**src/rtl/uart_tx_frame.sv**
```systemverilog
// UART transmitter: one parallel word per accepted request becomes a serial frame
// of start bit, LSB-first data, optional parity bit and one stop bit.
module uart_tx_frame #(
  parameter int DATA_WIDTH   = 8,
  parameter int CLKS_PER_BIT = 16
) (
  input  logic                  CLK,
  input  logic                  RST,
  input  logic [DATA_WIDTH-1:0] P_DATA,
  input  logic                  DATA_VALID,
  input  logic                  PAR_EN,
  input  logic                  PAR_TYP,
  output logic                  TX_OUT,
  output logic                  BUSY
);

  localparam int CW = (CLKS_PER_BIT > 1) ? $clog2(CLKS_PER_BIT) : 1;
  localparam int IW = (DATA_WIDTH > 1) ? $clog2(DATA_WIDTH) : 1;
  localparam logic [CW-1:0] BAUD_LAST = CW'(CLKS_PER_BIT - 1);
  localparam logic [IW-1:0] BIT_LAST  = IW'(DATA_WIDTH - 1);

  typedef enum logic [2:0] {IDLE, START, DATA, PARITY, STOP} state_t;

  state_t                  state_reg;
  logic [CW-1:0]           baud_cnt_reg;
  logic [IW-1:0]           bit_idx_reg;
  logic [DATA_WIDTH-1:0]   shift_reg;
  logic                    par_en_reg;
  logic                    parity_reg;
  logic                    tx_reg;
  logic                    busy_reg;
  logic                    baud_wrap;

  assign baud_wrap = (baud_cnt_reg == BAUD_LAST);
  assign TX_OUT    = tx_reg;
  assign BUSY      = busy_reg;

  always_ff @(posedge CLK) begin
    if (RST) begin
      state_reg    <= IDLE;
      baud_cnt_reg <= '0;
      bit_idx_reg  <= '0;
      shift_reg    <= '0;
      par_en_reg   <= 1'b0;
      parity_reg   <= 1'b0;
      tx_reg       <= 1'b1;
      busy_reg     <= 1'b0;
    end else begin
      case (state_reg)
        IDLE: begin
          baud_cnt_reg <= '0;
          if (DATA_VALID) begin
            shift_reg   <= P_DATA;
            par_en_reg  <= PAR_EN;
            parity_reg  <= (^P_DATA) ^ PAR_TYP;
            bit_idx_reg <= '0;
            state_reg   <= START;
            tx_reg      <= 1'b0;
            busy_reg    <= 1'b1;
          end
        end
        default: begin
          if (baud_wrap) baud_cnt_reg <= '0;
          else           baud_cnt_reg <= baud_cnt_reg + 1'b1;
          // The line only changes on a baud wrap, so each bit lasts CLKS_PER_BIT cycles.
          if (baud_wrap) begin
            case (state_reg)
              START: begin
                state_reg   <= DATA;
                bit_idx_reg <= '0;
                tx_reg      <= shift_reg[0];
                shift_reg   <= shift_reg >> 1;
              end
              DATA: begin
                if (bit_idx_reg == BIT_LAST) begin
                  if (par_en_reg) begin
                    state_reg <= PARITY;
                    tx_reg    <= parity_reg;
                  end else begin
                    state_reg <= STOP;
                    tx_reg    <= 1'b1;
                  end
                end else begin
                  bit_idx_reg <= bit_idx_reg + 1'b1;
                  tx_reg      <= shift_reg[0];
                  shift_reg   <= shift_reg >> 1;
                end
              end
              PARITY: begin
                state_reg <= STOP;
                tx_reg    <= 1'b1;
              end
              STOP: begin
                state_reg <= IDLE;
                busy_reg  <= 1'b0;
                tx_reg    <= 1'b1;
              end
              default: begin
                state_reg <= IDLE;
                busy_reg  <= 1'b0;
                tx_reg    <= 1'b1;
              end
            endcase
          end
        end
      endcase
    end
  end

endmodule

```
**config.mk**
```make
export PLATFORM = asap7
export DESIGN_NAME = uart_tx_frame
export DESIGN_NICKNAME = d
export VERILOG_FILES = /design/src/rtl/uart_tx_frame.sv
export SDC_FILE = /design/constraint.sdc
export NUM_CORES = 1
export LEC_CHECK = 0
export ABC_AREA = 1
export BUFFER_PORTS_ARGS = -buffer_cell BUFx2_ASAP7_75t_R
export CORE_MARGIN = 1
export CORE_UTILIZATION = 55
export CORNER = BC
export CTS_BUF_LIST = BUFx4_ASAP7_75t_R
export CTS_CLUSTER_SIZE = 14
export DETAILED_ROUTE_END_ITERATION = 8
export PLACE_DENSITY = 0.79
export SLEW_MARGIN = 10
export SYNTH_ARGS = -nofsm -noshare
export SYNTH_HDL_FRONTEND = slang
export SYNTH_SLANG_ARGS = --single-unit
```
**constraint.sdc**
```tcl
# times in ps, capacitances in fF
create_clock -name CLK -period 180 [get_ports CLK]
set_input_delay 18 -clock CLK [delete_from_list [all_inputs] [get_ports CLK]]
set_output_delay 18 -clock CLK [all_outputs]
set_load 10 [all_outputs]
```
==> flow_metrics.tcl <==
set metrics [dict create \
    vias 1474 \
    seq_area_frac_synth 0.284 \
    fin_cells 258 \
    cts_buffer_depth 2 \
    synth_seq_cells 22 \
    cp_slowest_cell "DFFHQNx1" \
    post_cts_resized 0 \
    yosys.area_share.adder 0 \
    grt_max_degree 17 \
    drt_iter0_markers 15 \
    start_kind "flip-flop" \
    synth-compound-area-share 0.266 \
    rsz0062_at_grt "false" \
    route.m4.wl_um 15 \
    clock-root-buffer "BUFx4" \
    top_layer "M5" \
    final_util 0.663 \
    worstSetupEndpointType "flip-flop" \
    required_ps 210 \
    wl_per_cell_um 1.36 \
    fin_ws_ps 7.64 \
    vdd_drop_max_mv 8.62 \
    tightest_slew_ps 52.4 \
    viasPerCell 5.71 \
    synthCells 182 \
    status "finished clean" \
    final_nets 226 \
    wl_m3_um 189 \
    grt_pass1_vias 1533 \
    drive_gt1_frac 0.307 \
    place_ws_ps 6.10 \
    track_usage 0.0698 \
    firstDrtPassIters 2 \
    dp.cells 249 \
    static-leakage-power_nw 16.4 \
    synth_comb_area_leader "simple AND/OR/NAND/NOR gates" \
    diodes 0 \
    port_buffers 14 \
    routed_wl_um 352 \
    largest_reg_flops 8 \
    drtAntennaViolNets 0 \
    io_pins 15 \
    synth_xor_area_frac 0.0567 \
    cts_max_level 1 \
    cp_common_cell "AO21x1" \
    crit_buf_inv 1 \
    finalSetupViolCount 0 \
    gp_congestion 0.460 \
    grt_pass1_wl_um 627 \
    grt_overflow 0 \
    cts_tree "built" \
    clock_latency_ps 40 \
    synth_nets 195 \
    core_um2 39.6 \
    slew_headroom 0.836 \
    cpPeakStageDelay_ps 47 \
    core.rowCount 23 \
    period_minus_slack_ps 172 \
    slew_violations 0 \
    fin_crit_sh 0.958 \
    critPathTopFamily "simple AND/OR/NAND/NOR gates" \
    ys_types 22 \
    cellPowerDensity_mw_per_mm2 31100 \
    syn_avg_cell_area_um2 0.124 \
    finalPower_mw 0.816 \
    die_area_um2 70.8 \
    worst-setup-path-type "flip-flop to flip-flop" \
    skew_ps 1.97 \
    drc_errors 0 \
    cts.sinks 22 \
    fp.dieW_um 8.41 \
    path_cells "NAND2x2 > NOR2x2 > AND2x4 > AO21x1 > BUFx6f > AO21x1 > AOI21x1" \
    area_growth_syn_to_layout_pct 16.0 \
    start_util 0.571 \
    yosys_warnings 1 \
    dp_hpwl_um 285 \
    crit_fanout 8 \
    drv_cap 0 \
    worstPathArrival_ps 202 \
    fmax_mhz 5800 \
    die_h_um 8.41 \
    wl_m2_um 135 \
    hold_violations 0 \
    clk_pin_slew_ps 18 \
    numCtsBuffers 3 \
    synth_area_um2 22.6 \
    hold_class "input pin to flip-flop" \
    synthSimpleGateAreaFrac 0.289 \
]
[layer usage]
| metal | up-vias | track usage |
|---|---|---|
| M7 | - | 0 |
| M6 | 0 | 0 |
| M5 | 0 | 0.0252 |
| M4 | 11 | 0.0132 |
| M3 | 38 | 0.158 |
| M2 | 783 | 0.139 |
| M1 | 642 | - |
[cells by family after synthesis]
group / count (synthesis)
simple gates: 58
xor+xnor: 8
flops: 22
compound gates: 56
buf+inv: 38
[what timing repair did]
item / in CTS / in global routing
hold buffers: 3 / 0
hold endpoints to repair: 3 / 0
setup buffers: 0 / 2
setup endpoints to repair: 0 / 11
[cell usage in the layout, fill, tap and decap left out, drive strengths merged]
master  Yosys  final
NAND2      10     10
OA21        6      6
XOR2        6      6
INV        29     29
NOR2       21     21
NAND3      16     16
XNOR2       2      2
AOI21      20     20
AND3        4      4
AO21       15     15
OAI21      15     15
AND2        7      7
BUF         9     39
DFFHQN     22     22
[metrics by stage]
stage	instance area, um^2	setup TNS, ps	hold slack [ps]
2_1_floorplan	22.6	-128	23.6
4_1_cts	26.1	0	4.28
5_1_grt	26.2	0	3.50
3_3_place_gp	25.4	0	35.1
3_5_place_dp	25.4	0	35.8
6_report	26.2	0	4.73
[synth_stat cells]
cell,number,area (um^2)
AND2x2,6,0.525
AO21x1,15,1.31
NOR2x1,20,1.75
OAI21x1,15,1.75
INVx2,1,0.0583
BUFx2,4,0.292
OA21x2,6,0.612
INVx1,28,1.22
AND3x1,4,0.350
BUFx3,1,0.0875
NOR2x2,1,0.146
NAND3x2,1,0.292
NAND2x2,1,0.146
BUFx12f,1,0.262
AND2x4,1,0.146
XOR2x2,6,0.962
XNOR2x2,2,0.321
NAND2x1,9,0.787
DFFHQNx1,22,6.42
AOI21x1,20,2.33
NAND3x1,15,2.41
BUFx6f,3,0.437
[layout make-up]
| type | count | area (um^2) |
|---|---|---|
| sequential | 22 | 6.43 |
| fill | 223 | 13.3 |
| tap | 46 | 1.34 |
| inverter | 29 | 1.28 |
| timing repair buffer | 35 | 2.93 |
| clock buffer | 4 | 0.408 |
| multi-input combinational | 122 | 13.8 |
[path summary, 6_finish.rpt]
| check | start | end | slack [ps] | cells after the start |
|---|---|---|---|---|
| worst min-delay path | PAR_EN | par_en_reg | 5 | 3 |
| worst max register to register | state_reg[0] | BUSY | 8 | 7 |
| worst min register to register | baud_cnt_reg[3] | baud_cnt_reg[3] | 41 | 1 |
| worst max-delay path | state_reg[0] | BUSY | 8 | 7 |
[worst register-to-register path: stages (launching register included)]
cell	delay, ps
DFFHQNx1	47
NAND2x2	17
NOR2x2	13
AND2x4	19
AO21x1	20
BUFx6f	18
AO21x1	19
AOI21x1	9
[where the power goes]
group          internal [mW]  total, mW  switching (mW)
logic                  0.182      0.441           0.259
clock network         0.0533      0.112          0.0584
registers              0.241      0.264          0.0227
Note: power is estimated with default switching activity, not from simulation.
